===== config.mk =====
export PLATFORM = asap7
export DESIGN_NAME = pipeline_ctrl_flat
export DESIGN_NICKNAME = d
export VERILOG_FILES = /design/src/rtl/pipeline_ctrl_pkg.sv /design/src/rtl/pipeline_ctrl_if.sv /design/src/rtl/pipeline_ctrl_hazard_detect.sv /design/src/rtl/pipeline_ctrl.sv /design/src/flat_wrapper.sv
export SDC_FILE = /design/constraint.sdc
export NUM_CORES = 1
export LEC_CHECK = 0
export BUFFER_PORTS_ARGS = -buffer_cell BUFx2_ASAP7_75t_R
export CORE_MARGIN = 1
export CORE_UTILIZATION = 48
export CORNER = BC
export CTS_CLUSTER_DIAMETER = 25
export CTS_CLUSTER_SIZE = 14
export DETAILED_ROUTE_END_ITERATION = 12
export GPL_TIMING_DRIVEN = 0
export HOLD_SLACK_MARGIN = 10.0
export PLACE_DENSITY = 0.85
export SYNTH_ARGS = -nofsm -noshare
export SYNTH_HDL_FRONTEND = slang
export SYNTH_SLANG_ARGS = --single-unit

===== constraint.sdc =====
# times in ps, capacitances in fF
create_clock -name clk -period 310 [get_ports clk]
set_input_delay 93 -clock clk [delete_from_list [all_inputs] [get_ports clk]]
set_output_delay 93 -clock clk [all_outputs]
set_load 0.5 [all_outputs]

===== src/rtl/pipeline_ctrl_pkg.sv =====
// pipeline_ctrl_pkg: shared types and helpers for the pipeline stall/flush sequencer
package pipeline_ctrl_pkg;
   typedef enum logic {RUN = 1'b0, MC_WAIT = 1'b1} pipe_ctrl_state_t;
   localparam int MC_CNT_W = 7;
   function automatic logic mem_stall_f(input logic ip, input logic ir, input logic dp, input logic dr);
      return (ip & ~ir) | (dp & ~dr);
   endfunction
endpackage


===== src/rtl/pipeline_ctrl_if.sv =====
// pipeline_ctrl_if: hazard sources in, register load/flush enables out; PIPE_CTRL_PERF_EN adds perf counters
interface pipeline_ctrl_if
`ifdef PIPE_CTRL_PERF_EN
   #(parameter int CNT_W = 32)
`endif
   ;
   logic imem_pending, imem_resp, dmem_pending, dmem_resp;
   logic [4:0] id_rs1, id_rs2, ex_rd;
   logic id_uses_rs1, id_uses_rs2, ex_is_load, ex_mispredict, ex_mc_start, ex_mc_done;
   logic load_pc, load_if_id, load_id_exe, load_exe_mem, load_mem_wb;
   logic flush_if_id, flush_id_exe, flush_exe_mem;
   logic mc_timeout;
`ifdef PIPE_CTRL_PERF_EN
   logic [CNT_W-1:0] perf_stall_cycles, perf_flushes, perf_bubbles;
   modport master(
      output imem_pending, imem_resp, dmem_pending, dmem_resp, id_rs1, id_rs2, ex_rd,
             id_uses_rs1, id_uses_rs2, ex_is_load, ex_mispredict, ex_mc_start, ex_mc_done,
      input  load_pc, load_if_id, load_id_exe, load_exe_mem, load_mem_wb,
             flush_if_id, flush_id_exe, flush_exe_mem, mc_timeout,
             perf_stall_cycles, perf_flushes, perf_bubbles
   );
   modport slave(
      input  imem_pending, imem_resp, dmem_pending, dmem_resp, id_rs1, id_rs2, ex_rd,
             id_uses_rs1, id_uses_rs2, ex_is_load, ex_mispredict, ex_mc_start, ex_mc_done,
      output load_pc, load_if_id, load_id_exe, load_exe_mem, load_mem_wb,
             flush_if_id, flush_id_exe, flush_exe_mem, mc_timeout,
             perf_stall_cycles, perf_flushes, perf_bubbles
   );
`else
   modport master(
      output imem_pending, imem_resp, dmem_pending, dmem_resp, id_rs1, id_rs2, ex_rd,
             id_uses_rs1, id_uses_rs2, ex_is_load, ex_mispredict, ex_mc_start, ex_mc_done,
      input  load_pc, load_if_id, load_id_exe, load_exe_mem, load_mem_wb,
             flush_if_id, flush_id_exe, flush_exe_mem, mc_timeout
   );
   modport slave(
      input  imem_pending, imem_resp, dmem_pending, dmem_resp, id_rs1, id_rs2, ex_rd,
             id_uses_rs1, id_uses_rs2, ex_is_load, ex_mispredict, ex_mc_start, ex_mc_done,
      output load_pc, load_if_id, load_id_exe, load_exe_mem, load_mem_wb,
             flush_if_id, flush_id_exe, flush_exe_mem, mc_timeout
   );
`endif
endinterface


===== src/rtl/pipeline_ctrl_hazard_detect.sv =====
// hazard_detect: flags a load in EX whose destination is read by the instruction in ID
module hazard_detect (
   input  logic       ex_is_load,
   input  logic [4:0] ex_rd,
   input  logic [4:0] id_rs1,
   input  logic [4:0] id_rs2,
   input  logic       id_uses_rs1,
   input  logic       id_uses_rs2,
   output logic       load_use
);
   // x0 is never a real dependency
   always_comb begin
      load_use = ex_is_load & (ex_rd != 5'd0) &
                 ((id_uses_rs1 & (id_rs1 == ex_rd)) | (id_uses_rs2 & (id_rs2 == ex_rd)));
   end
endmodule


===== src/rtl/pipeline_ctrl.sv =====
// pipeline_ctrl: stall/flush sequencer for the 5-stage pipeline; PIPE_CTRL_PERF_EN adds saturating perf counters
module pipeline_ctrl
   import pipeline_ctrl_pkg::*;
#(
   parameter int MC_TIMEOUT = 64
`ifdef PIPE_CTRL_PERF_EN
   , parameter int CNT_W = 32
`endif
) (
   input logic           clk,
   input logic           rst,
   pipeline_ctrl_if.slave bus
);
   localparam logic [MC_CNT_W-1:0] MC_LAST = MC_CNT_W'(MC_TIMEOUT - 1);
   pipe_ctrl_state_t state_q, state_d;
   logic [MC_CNT_W-1:0] mc_cnt_q, mc_cnt_d;
   logic mc_timeout_q, mc_timeout_d;
   logic load_use, mem_stall, in_run, mc_hold, p_flush, p_start, p_bubble, ld_front, ld_mid;
   hazard_detect u_hazard (
      .ex_is_load (bus.ex_is_load),
      .ex_rd      (bus.ex_rd),
      .id_rs1     (bus.id_rs1),
      .id_rs2     (bus.id_rs2),
      .id_uses_rs1(bus.id_uses_rs1),
      .id_uses_rs2(bus.id_uses_rs2),
      .load_use   (load_use)
   );
   // classify the cycle by fixed hazard priority: memory stall, MC wait, mispredict, MC start, load-use
   always_comb begin
      mem_stall = mem_stall_f(bus.imem_pending, bus.imem_resp, bus.dmem_pending, bus.dmem_resp);
      in_run    = (state_q == RUN) & ~mem_stall;
      mc_hold   = (state_q == MC_WAIT) & ~mem_stall & ~bus.ex_mc_done & (mc_cnt_q < MC_LAST);
      p_flush   = in_run & bus.ex_mispredict;
      p_start   = in_run & ~bus.ex_mispredict & bus.ex_mc_start;
      p_bubble  = in_run & ~bus.ex_mispredict & ~bus.ex_mc_start & load_use;
   end
   // register enables and bubble inserts, all forced low during reset
   always_comb begin
      ld_front          = ~(mem_stall | mc_hold | p_start | p_bubble);
      ld_mid            = ~(mem_stall | mc_hold | p_start);
      bus.load_pc       = ~rst & ld_front;
      bus.load_if_id    = ~rst & ld_front;
      bus.load_id_exe   = ~rst & ld_mid;
      bus.load_exe_mem  = ~rst & ld_mid;
      bus.load_mem_wb   = ~rst & ~mem_stall;
      bus.flush_if_id   = ~rst & p_flush;
      bus.flush_id_exe  = ~rst & (p_flush | p_bubble);
      bus.flush_exe_mem = 1'b0;
      bus.mc_timeout    = mc_timeout_q;
   end
   // multicycle wait FSM: count while waiting, leave on done or on the last allowed cycle
   always_comb begin
      state_d      = state_q;
      mc_cnt_d     = mc_cnt_q;
      mc_timeout_d = mc_timeout_q;
      if (mc_hold) begin
         mc_cnt_d = mc_cnt_q + MC_CNT_W'(1);
      end else if ((state_q == MC_WAIT) & ~mem_stall) begin
         state_d      = RUN;
         mc_cnt_d     = '0;
         mc_timeout_d = mc_timeout_q | ~bus.ex_mc_done;
      end else if (p_start) begin
         state_d  = MC_WAIT;
         mc_cnt_d = '0;
      end
   end
   // state registers
   always_ff @(posedge clk) begin
      if (rst) begin
         state_q      <= RUN;
         mc_cnt_q     <= '0;
         mc_timeout_q <= 1'b0;
      end else begin
         state_q      <= state_d;
         mc_cnt_q     <= mc_cnt_d;
         mc_timeout_q <= mc_timeout_d;
      end
   end
`ifdef PIPE_CTRL_PERF_EN
   logic [CNT_W-1:0] stall_cnt_q, stall_cnt_d, flush_cnt_q, flush_cnt_d, bubble_cnt_q, bubble_cnt_d;
   // saturating event counters for stall, flush and bubble cycles
   always_comb begin
      stall_cnt_d           = stall_cnt_q + CNT_W'(mem_stall & ~&stall_cnt_q);
      flush_cnt_d           = flush_cnt_q + CNT_W'(p_flush & ~&flush_cnt_q);
      bubble_cnt_d          = bubble_cnt_q + CNT_W'(p_bubble & ~&bubble_cnt_q);
      bus.perf_stall_cycles = stall_cnt_q;
      bus.perf_flushes      = flush_cnt_q;
      bus.perf_bubbles      = bubble_cnt_q;
   end
   // counter registers
   always_ff @(posedge clk) begin
      if (rst) begin
         stall_cnt_q  <= '0;
         flush_cnt_q  <= '0;
         bubble_cnt_q <= '0;
      end else begin
         stall_cnt_q  <= stall_cnt_d;
         flush_cnt_q  <= flush_cnt_d;
         bubble_cnt_q <= bubble_cnt_d;
      end
   end
`endif
endmodule


===== src/flat_wrapper.sv =====
// flat-port wrapper written by rule: the top's interface ports become plain ports
module pipeline_ctrl_flat import pipeline_ctrl_pkg::*;
#(
   parameter int MC_TIMEOUT = 64

)
  (clk, rst, bus_imem_pending, bus_imem_resp, bus_dmem_pending, bus_dmem_resp, bus_id_rs1, bus_id_rs2, bus_ex_rd, bus_id_uses_rs1, bus_id_uses_rs2, bus_ex_is_load, bus_ex_mispredict, bus_ex_mc_start, bus_ex_mc_done, bus_load_pc, bus_load_if_id, bus_load_id_exe, bus_load_exe_mem, bus_load_mem_wb, bus_flush_if_id, bus_flush_id_exe, bus_flush_exe_mem, bus_mc_timeout);
  pipeline_ctrl_if bus_i ();
  input logic clk;
  input logic rst;
  input wire logic [$bits(bus_i.imem_pending)-1:0] bus_imem_pending;
  input wire logic [$bits(bus_i.imem_resp)-1:0] bus_imem_resp;
  input wire logic [$bits(bus_i.dmem_pending)-1:0] bus_dmem_pending;
  input wire logic [$bits(bus_i.dmem_resp)-1:0] bus_dmem_resp;
  input wire logic [$bits(bus_i.id_rs1)-1:0] bus_id_rs1;
  input wire logic [$bits(bus_i.id_rs2)-1:0] bus_id_rs2;
  input wire logic [$bits(bus_i.ex_rd)-1:0] bus_ex_rd;
  input wire logic [$bits(bus_i.id_uses_rs1)-1:0] bus_id_uses_rs1;
  input wire logic [$bits(bus_i.id_uses_rs2)-1:0] bus_id_uses_rs2;
  input wire logic [$bits(bus_i.ex_is_load)-1:0] bus_ex_is_load;
  input wire logic [$bits(bus_i.ex_mispredict)-1:0] bus_ex_mispredict;
  input wire logic [$bits(bus_i.ex_mc_start)-1:0] bus_ex_mc_start;
  input wire logic [$bits(bus_i.ex_mc_done)-1:0] bus_ex_mc_done;
  output wire logic [$bits(bus_i.load_pc)-1:0] bus_load_pc;
  output wire logic [$bits(bus_i.load_if_id)-1:0] bus_load_if_id;
  output wire logic [$bits(bus_i.load_id_exe)-1:0] bus_load_id_exe;
  output wire logic [$bits(bus_i.load_exe_mem)-1:0] bus_load_exe_mem;
  output wire logic [$bits(bus_i.load_mem_wb)-1:0] bus_load_mem_wb;
  output wire logic [$bits(bus_i.flush_if_id)-1:0] bus_flush_if_id;
  output wire logic [$bits(bus_i.flush_id_exe)-1:0] bus_flush_id_exe;
  output wire logic [$bits(bus_i.flush_exe_mem)-1:0] bus_flush_exe_mem;
  output wire logic [$bits(bus_i.mc_timeout)-1:0] bus_mc_timeout;
  assign bus_i.imem_pending = bus_imem_pending;
  assign bus_i.imem_resp = bus_imem_resp;
  assign bus_i.dmem_pending = bus_dmem_pending;
  assign bus_i.dmem_resp = bus_dmem_resp;
  assign bus_i.id_rs1 = bus_id_rs1;
  assign bus_i.id_rs2 = bus_id_rs2;
  assign bus_i.ex_rd = bus_ex_rd;
  assign bus_i.id_uses_rs1 = bus_id_uses_rs1;
  assign bus_i.id_uses_rs2 = bus_id_uses_rs2;
  assign bus_i.ex_is_load = bus_ex_is_load;
  assign bus_i.ex_mispredict = bus_ex_mispredict;
  assign bus_i.ex_mc_start = bus_ex_mc_start;
  assign bus_i.ex_mc_done = bus_ex_mc_done;
  assign bus_load_pc = bus_i.load_pc;
  assign bus_load_if_id = bus_i.load_if_id;
  assign bus_load_id_exe = bus_i.load_id_exe;
  assign bus_load_exe_mem = bus_i.load_exe_mem;
  assign bus_load_mem_wb = bus_i.load_mem_wb;
  assign bus_flush_if_id = bus_i.flush_if_id;
  assign bus_flush_id_exe = bus_i.flush_id_exe;
  assign bus_flush_exe_mem = bus_i.flush_exe_mem;
  assign bus_mc_timeout = bus_i.mc_timeout;
  pipeline_ctrl #(.MC_TIMEOUT(MC_TIMEOUT)) u_core (.clk(clk), .rst(rst), .bus(bus_i));
endmodule

======== Yosys cells after proc, flatten, opt, wreduce, memory -nomap -nowiden ========
Cells that the tools add are included.
Widths: inputs -> output; s select.
word-level totals
  register bits ........................... 9
  latch bits .............................. 0
  bits in writable memories ............... 0
  ROM bits ................................ 0
  input bits .............................. 27
  memories ................................ 0
cells by class
  $add $sub $neg .......................... 1
  multiply operators ...................... 0
  divide/modulo/power cells ............... 0
  $lt $le $gt $ge ......................... 1
  eq/ne operators ......................... 2
  shift-type cells ........................ 0
  mux-type cells .......................... 5
  bitwise gates (word level) .............. 38
  reduce and logical (&&, ||, !) cells .... 5
operator list
  operator             number
  $mux 7               3
  $and 1x1->1          20
  $not 1->1            11
  $eq 5x5->1           2
  $add 7x1->7 const B  1
  $lt 7x6->1 const B   1
  $or 1x1->1           7
  $reduce_bool 5->1    1
  $reduce_and 2->1     2
  $reduce_bool 3->1    1
  $mux 1               2
  $reduce_bool 2->1    1

======== Logic depth before layout (Yosys ltp) ========
Gate-level depths: netlist of run 1.
  depth after elaboration ................. 12
  mapped depth ............................ 7

======== Modules after synthesis ========
Synthesis of run 1 repeated with hierarchy kept, for this count alone.
unflattened totals
  cell total of the unflattened synthesis .. 92
  area total of the unflattened synthesis .. 10.950 um^2
modules (own cells, without submodules)
  module         instances  cells each  area each (um^2)  seq. area each (um^2)
  pipeline_ctrl  1          76          8.733             2.333
  hazard_detect  1          16          2.216             0.000

======== Worst setup path after synthesis of run 1 ========
OpenSTA, ideal clock, no wires.
  kind .................................... input-to-output
  from .................................... input bus_ex_mc_done
  to ...................................... output bus_load_pc
  data arrival time ....................... 210.5 ps
  setup slack ............................. 6.5 ps
  stages .................................. 7
  path through ............................ OR2x2 AO221x1 BUFx6f OR2x2 AND3x4 AND2x4 BUFx2
between the ends
  longest elaborated chain between the ends .. 8
RTL lines
  what                       line                 RTL
  from (decl)                flat_wrapper.sv:23   input wire logic [$bits(bus_i.ex_mc_done)-1:0] bus_ex_mc_done;
  $not 1->1                  pipeline_ctrl.sv:32  mc_hold = (state_q == MC_WAIT) & ~mem_stall & ~bus.ex_mc_done & (mc_cnt_q < MC_LAST);
  $and 1x1->1 (2 in series)  pipeline_ctrl.sv:32
  $or 1x1->1 (3 in series)   pipeline_ctrl.sv:39  ld_front = ~(mem_stall | mc_hold | p_start | p_bubble);
  $not 1->1                  pipeline_ctrl.sv:39
  $and 1x1->1                n/a
  to (decl)                  flat_wrapper.sv:24   output wire logic [$bits(bus_i.load_pc)-1:0] bus_load_pc;
No other way between the ends.

======== Worst setup path in the final report of run 1 ========
  from .................................... input bus_ex_rd[0]
  to ...................................... output bus_flush_id_exe
between the ends
  longest elaborated chain between the ends .. 7
  elaborated cells on any way between the ends .. 11
  classes of those cells .................. 2 x eq/ne; 8 x bitwise; 1 x reduce/logical
RTL lines
  what             line                               RTL
  from (decl)      flat_wrapper.sv:17                 input wire logic [$bits(bus_i.ex_rd)-1:0] bus_ex_rd;
  $eq 5x5->1       pipeline_ctrl_hazard_detect.sv:14  ((id_uses_rs1 & (id_rs1 == ex_rd)) | (id_uses_rs2 & (id_rs2 == ex_rd)));
  $and 1x1->1      pipeline_ctrl_hazard_detect.sv:14
  $or 1x1->1       pipeline_ctrl_hazard_detect.sv:14
  $and 1x1->1 (*)  pipeline_ctrl_hazard_detect.sv:13  load_use = ex_is_load & (ex_rd != 5'd0) &
  $and 1x1->1 (*)  pipeline_ctrl.sv:35                p_bubble = in_run & ~bus.ex_mispredict & ~bus.ex_mc_start & load_use;
  $or 1x1->1 (*)   pipeline_ctrl.sv:47                bus.flush_id_exe = ~rst & (p_flush | p_bubble);
  $and 1x1->1 (*)  pipeline_ctrl.sv:47
  to (decl)        flat_wrapper.sv:30                 output wire logic [$bits(bus_i.flush_id_exe)-1:0] bus_flush_id_exe;
Mark *: on every way between the ends. The rest lies on a longest branch, timed or not.

==> reports/metrics.cfg, run 1 <==
[cts]
clk_path_buf_depth=2
cts.sinks=8
ctsHoldBuffers=0
h-tree-depth=1
worst_skew_pair.late_latency_ps=28
cts_made_buffers=3
cts_tree=done
root_buffer=BUFx2
clkTransAtPathRegs_ps=11

[placed_design]
dpl.hpwl_um=190
place_area_um2=14.1
port_buffers=34
gp_congestion=0.534
placed_cells=156

[global_routing]
grt_max_degree=11
grtUsageTotal=0.0745
overflow=0
first_global_vias=1005
grt_first_pass_wirelength_um=417

[worst_hold_path]
hold_path.class=flip-flop to flip-flop

[setup_path]
cp_num_buf_inv=3
crit_family=buffers and inverters
worstSetupPathType=input pin to primary output
crit_arrival_ps=215
worstPathRequired_ps=217
crit_chain=BUFx3 -> XNOR2x2 -> AND4x1 -> AO32x1 -> NAND3x1 -> BUFx3 -> OAI21x1 -> BUFx3
cpPeakStageDelay_ps=21
critPathSlowestCell=XNOR2x2
cp_max_fo=3
crit_path_start_kind=input pin
endpoint_kind=primary output
cp_common_cell=BUFx3

[timing]
rsz0062_at_grt=true
finClkSkew_ps=1.82
slew_headroom=0.854
setup_viol=0
hold_viol=0
timing.fmax_ghz=3.25
worstMarginPinSlew_ps=46.7
fin_crit_ps=308
period_share=0.993
final_max_slew_viol_count=0

[detailed_routing]
finalWirelength_um=244
drc_errors=0
dr.pass1.iters=3
viasPerCell=5.54
vias=908
wl_m4_um=26
ant_nets=0
wl_m2_um=74
drt_iter0_drc=20
drt-wirelength-per-cell_um=1.49
maxUsedRoutingLayer=M5
dr_wl_m3_um=126

[final_layout]
fillers=100
layoutNonFillerInstCount=164
fin_nets=159
n_antenna_cell=0
final_util=0.710
drive_gt1_frac=0.592
final_area_um2=15.1
register_area_um2=2.35
multi_input_area_um2=7.23
area_growth_pct=41.8

[power_and_ir_drop]
peakVddDrop_uv=2450
leakagePower_nw=10.3
power.density_mw_per_mm2=7080

[yosys]
yosysMostFrequentCell=INVx1
synthDistinctLibCells=29
synth_commonest_cells=14 x INVx1, 10 x XNOR2x2, 8 x DFFHQNx1
synth_top_area_cell=DFFHQNx1
synthTopCellsByArea=DFFHQNx1 22%, XNOR2x2 15%, AOI21x1 7.7%
ys_seq_elements=8
yosysWarnings=1
synthArstFlopShare=0
syn_inst=88
synth.yosys.seq_area_share=0.219
yosys_most_used_dff=DFFHQNx1
synth_top_area_frac=0.219
netlist_area_um2=10.7
synth_fp_nets=115
avgSynthCellArea_um2=0.121

[run_status]
status=finished clean

[floorplanning]
die-area_um2=45.1
num_io_pins=36
initial_utilization=0.501
rows=17
die_w_um=6.72
core_um2=21.3
die_h_um=6.72

[job]
cap_violations=0

==> repair_timing <==
| item | 4_1_cts | 5_1_grt |
|---|---|---|
| pin swaps | 1 | 11 |
| setup endpoints to repair | 3 | 3 |
| resized for setup | 7 | 12 |
| setup buffers | 5 | 3 |
==> area by class of cell <==
class,count,share of cell area
Buffer,3,0.0145
Clock buffer,3,0.0145
Inverter,14,0.0405
Multi-Input combinational cell,59,0.478
Sequential cell,8,0.155
Tap cell,34,0.0655
Tie cell,1,0.00289
Timing Repair Buffer,42,0.229
==> logic make-up after synthesis <==
kind of cell | synth area share
AOI/OAI and AO/OA | 0.201
xor gates and xnor gates | 0.150
buffers and inverters | 0.109
DFF | 0.219
other | 0.00410
and+or+nand+nor | 0.317
==> per-stage QoR <==
| step | hold WS, ps | total power, mW | setup TNS (ps) | setup slack [ps] |
|---|---|---|---|---|
| after global routing | 38.0 | 0.110 | -1.92 | -1.92 |
| after CTS | 37.1 | 0.107 | -12.1 | -11.1 |
| after detailed placement | 36.8 | 0.0775 | -42.1 | -22.4 |
| final | 36.7 | 0.107 | 0 | 2.04 |
| after global placement | 36.6 | 0.0770 | -40.6 | -21.9 |
| after floorplan | 35.3 | 0.0641 | 0 | 6.46 |
==> path summary, 6_finish.rpt <==
kind	slack (ps)	start	end	cells after the start
worst max-delay path	2	bus_ex_rd[0]	bus_flush_id_exe	8
worst max register to register	135	u_core.state_q	u_core.mc_cnt_q[1]	7
worst min register to register	37	u_core.bus.mc_timeout	u_core.bus.mc_timeout	1
worst min-delay path	37	u_core.bus.mc_timeout	u_core.bus.mc_timeout	1
==> power breakdown <==
group	internal [mW]	total [mW]	leakage [nW]	switching, mW
sequential	0.0397	0.0402	1.36	0.000467
combinational	0.0247	0.0396	8.82	0.0149
clock	0.0130	0.0273	0.130	0.0143
==> flip-flops by register name, summed over array words and instances (netlist names) <==
name	count
u_core.state_q	1
u_core.mc_cnt_q	6
u_core.bus.mc_timeout	1
==> cell usage in the layout (no fill, tap or decap), types with 4 or more instances in the layout <==
cell type  synthesis  final
BUFx2              4     32
BUFx4f             1      4
INVx1             14     14
AO21x1             5      5
BUFx3              0     11
XNOR2x2           10     10
OR2x2              5      4
AOI21x1            7      7
DFFHQNx1           8      7
NOR2x1             6      6
==> metal layers <==
| layer | track usage | vias up |
|---|---|---|
| M5 | 0.0358 | 0 |
| M7 | 0 | - |
| M1 | - | 381 |
| M3 | 0.161 | 55 |
| M2 | 0.129 | 455 |
| M4 | 0.0369 | 17 |
| M6 | 0 | 0 |
No activity file was read; power rests on OpenSTA's default activity.
==> run 2: changes to the inputs <==
- CORE_UTILIZATION: 48 -> 43
- PLACE_DENSITY: 0.85 -> 0.81
- clock period: 310 -> 247 ps (I/O delays scaled with it)
==> run 2 against run 1 <==
The flow now finishes with violations (negative setup slack); total power up 34%; die area rose by 8.1%; sequential power rose by 25%; clock-buffer cell count is the same; flip-flop and latch count did not move; routed wire length is 8.2% higher; worst hold slack improved by 0.49 ps; non-clock buffer count rose by 7; register-to-register slack lost 53 ps; combinational power rose by 51%; critical path type is now flip-flop to primary output; largest cell class unchanged; highest routed layer unchanged.
==> reports/metrics.cfg, run 2 (synthesis gave the netlist of run 1 again) <==
[detailed_routing]
viasPerCell=5.52  ; -0.30%
vias=955  ; +5.2%
finalWirelength_um=264  ; +8.2%
ant_nets=0  ; unchanged
drt_iter0_drc=8  ; -60%
dr.pass1.iters=3  ; unchanged
drt-wirelength-per-cell_um=1.53  ; +2.6%
drc_errors=0  ; unchanged

[final_layout]
largest_reg_flops=6  ; unchanged
n_antenna_cell=0  ; unchanged
area_growth_pct=57.4
fin_nets=166  ; +4.4%
final_util=0.703  ; -0.00669
fillers=119  ; +19%
drive_gt1_frac=0.635  ; +0.0427
final_cell_mix=22 x BUFx3, 20 x BUFx2, 12 x INVx1
layoutNonFillerInstCount=173  ; +5.5%
regMostFlops=u_core.mc_cnt_q
final_common_cell=BUFx3

[global_routing]
grt_max_degree=11  ; unchanged
grt_first_pass_wirelength_um=414  ; -0.72%
first_global_vias=1005  ; unchanged
grtUsageTotal=0.0659  ; -0.00855
overflow=0  ; unchanged

[setup_path]
cp_max_fo=5  ; +2
crit_arrival_ps=205  ; -10 ps
endpoint_kind=primary output
worstPathRequired_ps=173  ; -44 ps
r2r-end=u_core.mc_cnt_q[1]
worstSetupPathType=flip-flop to primary output
crit_path_start_kind=flip-flop
ff2ff_setup_slack_ps=82  ; -53 ps
worst_r2r_path_depth=6  ; -1
crit-reg2reg-launch=u_core.state_q

[timing]
hold_slack_ps=37.2  ; +0.489 ps
hold_viol=0  ; unchanged
slew_headroom=0.862  ; +0.00740
final_max_slew_viol_count=0  ; unchanged
worstMarginPinSlew_ps=44.3  ; -2.37 ps
worst_slack_ps=-31.8  ; -33.8 ps
timing.fmax_ghz=3.59
period_share=1.13
rsz0062_at_grt=true
setup_tns_ps=-124  ; -124 ps
setup_viol=6  ; +6
fin_crit_ps=279
finClkSkew_ps=1.76  ; -0.0654 ps

[placed_design]
port_buffers=34  ; unchanged
dpl.hpwl_um=188  ; -0.84%
placed_cells=158  ; +1.3%
preCtsSetupSlack_ps=-45.3  ; -22.9 ps
gp_congestion=0.518  ; -2.9%

[floorplanning]
initial_utilization=0.447  ; -0.0538
die_w_um=6.98  ; +4.0%
die_h_um=6.98  ; +4.0%
num_io_pins=36  ; unchanged
core_um2=23.9  ; +12%
rows=18  ; +1
die-area_um2=48.7  ; +8.1%

[power_and_ir_drop]
power.density_mw_per_mm2=8540  ; +21%
peakVddDrop_uv=4660  ; +91%
leakagePower_nw=12.2  ; +18%

[cts]
cts_tree=done
h-tree-depth=1  ; unchanged
cts_made_buffers=3  ; unchanged
root_buffer=BUFx2
clk_path_buf_depth=2  ; unchanged
worst_skew_pair.late_latency_ps=28  ; about the same
clkTransAtPathRegs_ps=11  ; about the same
cts.sinks=8  ; unchanged
ctsHoldBuffers=0  ; unchanged

[worst_hold_path]
worstHoldStart=u_core.bus.mc_timeout
min_delay_worst_endpoint=u_core.bus.mc_timeout
hold_path.class=flip-flop to flip-flop
whs_path_depth=1  ; unchanged

[job]
cap_violations=0  ; unchanged

[run_status]
violations=negative setup slack
status=complete, but fails checks

==> run 2: changes by cell type in the layout (fill, tap and decap cells not counted) <==
cell / previous run / this run
INVx3: 0 / 1
BUFx2: 32 / 20
DFFHQNx2: 1 / 2
BUFx3: 11 / 22
INVx1: 14 / 12
INVx2: 0 / 1
BUFx12f: 0 / 2
BUFx6f: 1 / 9
BUFx4f: 4 / 2
DFFHQNx1: 7 / 6
==> run 2: cell type report <==
cell class              instances  area [µm²]  share of cell area
multi-input cells              59        7.23               0.431
inverters                      14       0.656              0.0391
clock buffers                   3       0.219              0.0130
plain buffers                   4       0.306              0.0182
well taps                      36        1.05              0.0625
flip-flops and latches          8        2.36               0.141
repair buffers                 48        4.93               0.293
tie cells                       1      0.0437             0.00260
==> run 2: repair_timing <==
item | in CTS | in global routing
setup buffers | 8 | 6
cloned | 0 | 0
pin swaps | 6 | 17
gates resized for setup | 30 | 23
setup endpoints to repair | 6 | 6
==> run 2: worst max-delay path, cell delays in order, from the launching register on <==
cell and delay, ps:
DFFHQNx2 43, OR4x2 41, NOR3x2 14, OR2x6 19, AND3x4 21, AND2x4 14, BUFx3 11, BUFx3 11
==> run 2: power by group <==
part	internal, mW	switching (mW)
clock	0.0163	0.0173
sequential	0.0499	0.000327
combinational	0.0394	0.0202
==> run 2: worst max-delay path by stage <==
stage | startpoint | to | slack [ps] | cells after the start
floorplan | bus_ex_mc_done | bus_load_pc | -17 | 7
global placement | bus_ex_mc_done | bus_load_pc | -45 | 9
detailed placement | bus_imem_resp | bus_load_pc | -45 | 9
CTS | bus_ex_mc_done | bus_load_pc | -38 | 9
global route | u_core.mc_cnt_q[1] | bus_load_pc | -36 | 7
finish | u_core.mc_cnt_q[1] | bus_load_pc | -32 | 7
==> run 2: per-layer routing <==
layer | wire (µm) | vias up | GRT usage
M3 | 128 | 60 | 0.127
M7 | 0 | - | 0
M2 | 86 | 483 | 0.117
M5 | 15 | 0 | 0.0374
M4 | 34 | 17 | 0.0451
M1 | - | 395 | -
M6 | 0 | 0 | 0
==> run 2: metrics by stage <==
step	power [mW]	cell area, µm²
6_report	0.143	16.8
3_5_place_dp	0.0976	14.2
3_3_place_gp	0.0969	14.2
2_1_floorplan	0.0807	10.7
5_1_grt	0.148	16.8
4_1_cts	0.139	15.9
==> run 3: changes to the inputs <==
- clock period: 247 -> 250 ps (I/O delays scaled with it)
==> run 3 against run 2 <==
The flow still finishes with violations (negative setup slack); via count rose by 1.5%; design area increased by 1.0%; die area unchanged; final cell count increased by 1.2%; utilization is 0.73 points higher; non-clock buffer count rose by 2; combinational power is 2% higher; critical endpoint unchanged.
==> reports/metrics.cfg, run 3 (synthesis gave the netlist of run 1 again) <==
[power_and_ir_drop]
p_sw_mw=0.0379  ; +0.34%
peakVddDrop_uv=4670  ; +0.15%
power.density_mw_per_mm2=8460  ; -0.95%
p_clk_frac=0.232  ; -0.002
leakagePower_nw=12.4  ; +1.8%
p_total_mw=0.144  ; about the same
switching_share=0.264  ; +0.000682
internal_power_mw=0.106  ; about the same
p_seq_frac=0.346  ; -0.004
power_frac_comb=0.422  ; +0.007

[floorplanning]
core_um2=23.9  ; unchanged
die_h_um=6.98  ; unchanged
initial_utilization=0.447  ; unchanged
rows=18  ; unchanged
num_io_pins=36  ; unchanged
die-area_um2=48.7  ; unchanged
die_w_um=6.98  ; unchanged

[timing]
worst_slack_ps=-27.8  ; +4.01 ps
period_share=1.11
worstMarginPinSlew_ps=44.6  ; +0.360 ps
timing.fmax_ghz=3.60
fin_crit_ps=278
slew_headroom=0.860  ; -0.00113
finClkSkew_ps=1.82  ; +0.0598 ps
hold_viol=0  ; unchanged
final_max_slew_viol_count=0  ; unchanged
rsz0062_at_grt=true
setup_viol=6  ; unchanged

[detailed_routing]
dr.pass1.iters=3  ; unchanged
vias=969  ; +1.5%
drt_iter0_drc=5  ; -3
finalWirelength_um=271  ; +2.7%
drc_errors=0  ; unchanged
drt-wirelength-per-cell_um=1.55  ; +1.5%
viasPerCell=5.54  ; +0.31%
ant_nets=0  ; unchanged

[global_routing]
grtUsageTotal=0.0659  ; unchanged
overflow=0  ; unchanged
first_global_vias=1005  ; unchanged
grt_max_degree=11  ; unchanged
grt_first_pass_wirelength_um=414  ; unchanged

[setup_path]
crit_path_start_kind=flip-flop
setup.worst_path.start=u_core.mc_cnt_q[1]
endpoint_kind=primary output
cp_max_fo=5  ; unchanged
crit_family=simple AND/OR/NAND/NOR gates
crit_arrival_ps=203  ; -2 ps
crit-reg2reg-launch=u_core.state_q
critPathSlowestCell=DFFHQNx2
cp_common_cell=BUFx3
crit_chain=OR4x2 -> NOR3x2 -> OR2x6 -> AND3x4 -> AND2x4 -> BUFx3 -> BUFx3
worstPathRequired_ps=175  ; +2 ps
cpPeakStageDelay_ps=43  ; about the same
cp_num_buf_inv=2  ; unchanged
worstSetupPathType=flip-flop to primary output

[cts]
worst_skew_pair.late_latency_ps=28  ; about the same
h-tree-depth=1  ; unchanged
cts_made_buffers=3  ; unchanged
root_buffer=BUFx2
ctsHoldBuffers=0  ; unchanged
clkTransAtPathRegs_ps=11  ; about the same
clk_path_buf_depth=2  ; unchanged
cts.sinks=8  ; unchanged
cts_tree=done

[worst_hold_path]
hold_path.class=flip-flop to flip-flop
worstHoldStart=u_core.bus.mc_timeout

[final_layout]
area_growth_pct=59.0
drive_gt1_frac=0.640  ; +0.00525
n_antenna_cell=0  ; unchanged
final_common_cell=BUFx3
final_cell_mix=24 x BUFx3, 20 x BUFx2, 12 x INVx1
layoutNonFillerInstCount=175  ; +1.2%
fin_nets=168  ; +1.2%
regMostFlops=u_core.mc_cnt_q
largest_reg_flops=6  ; unchanged

[placed_design]
dpl.hpwl_um=188  ; unchanged
port_buffers=34  ; unchanged
preCtsSetupSlack_ps=-44.1  ; +1.20 ps
gp_congestion=0.518  ; unchanged
placed_cells=158  ; unchanged

[job]
cap_violations=0  ; unchanged

[run_status]
violations=negative setup slack
status=complete, but fails checks

-- run 3: cell types whose count changed in the layout (fill, tap and decap cells not counted), sizes merged --
cell and delta:
BUF +2
-- run 3: power by group through the flow --
stage               Sequential (mW)  Clock, mW  Combinational [mW]
finish                       0.0496     0.0333              0.0605
global route                 0.0497     0.0354              0.0626
CTS                          0.0496     0.0340              0.0534
detailed placement           0.0513          0              0.0451
global placement             0.0513          0              0.0445
floorplan                    0.0512          0              0.0284
-- run 3: metal layers --
| layer | global-route usage | vias up | wire (µm) |
|---|---|---|---|
| M1 | - | 399 | - |
| M2 | 0.117 | 493 | 86 |
| M3 | 0.127 | 60 | 135 |
| M4 | 0.0451 | 17 | 35 |
| M5 | 0.0374 | 0 | 13 |
| M6 | 0 | 0 | 0 |
| M7 | 0 | - | 0 |
-- run 3: metrics by stage --
step                      area [µm²]  hold slack [ps]  TNS [ps]   util
after floorplan                 10.7             35.3     -22.8      -
after global placement          14.2             36.5      -150  0.595
after detailed placement        14.2             37.0      -154  0.595
after CTS                       15.9             37.6      -124  0.666
after global routing            17.0             38.2      -127  0.711
final                           17.0             37.2      -103  0.711
-- run 3: final timing paths --
kind | endpoint | slack, ps | cells after the start
max | bus_load_pc | -28 | 7
min | u_core.bus.mc_timeout | 37 | 1
max reg2reg | u_core.mc_cnt_q[1] | 84 | 6
min reg2reg | u_core.bus.mc_timeout | 37 | 1
-- run 3: layout make-up --
type	count	area (µm²)
plain buffers	4	0.306
flip-flops and latches	8	2.36
inverters	14	0.656
fillers	115	6.91
well taps	36	1.05
tie cells	1	0.0437
multi-input cells	59	7.23
repair buffers	50	5.10
clock buffers	3	0.219
-- run 3: timing repair --
item / 4_1_cts / 5_1_grt
endpoints found under the hold margin: 0 / 0
setup endpoints to repair: 6 / 6
pin swaps: 6 / 18
resized for setup: 30 / 23
setup buffers: 8 / 8
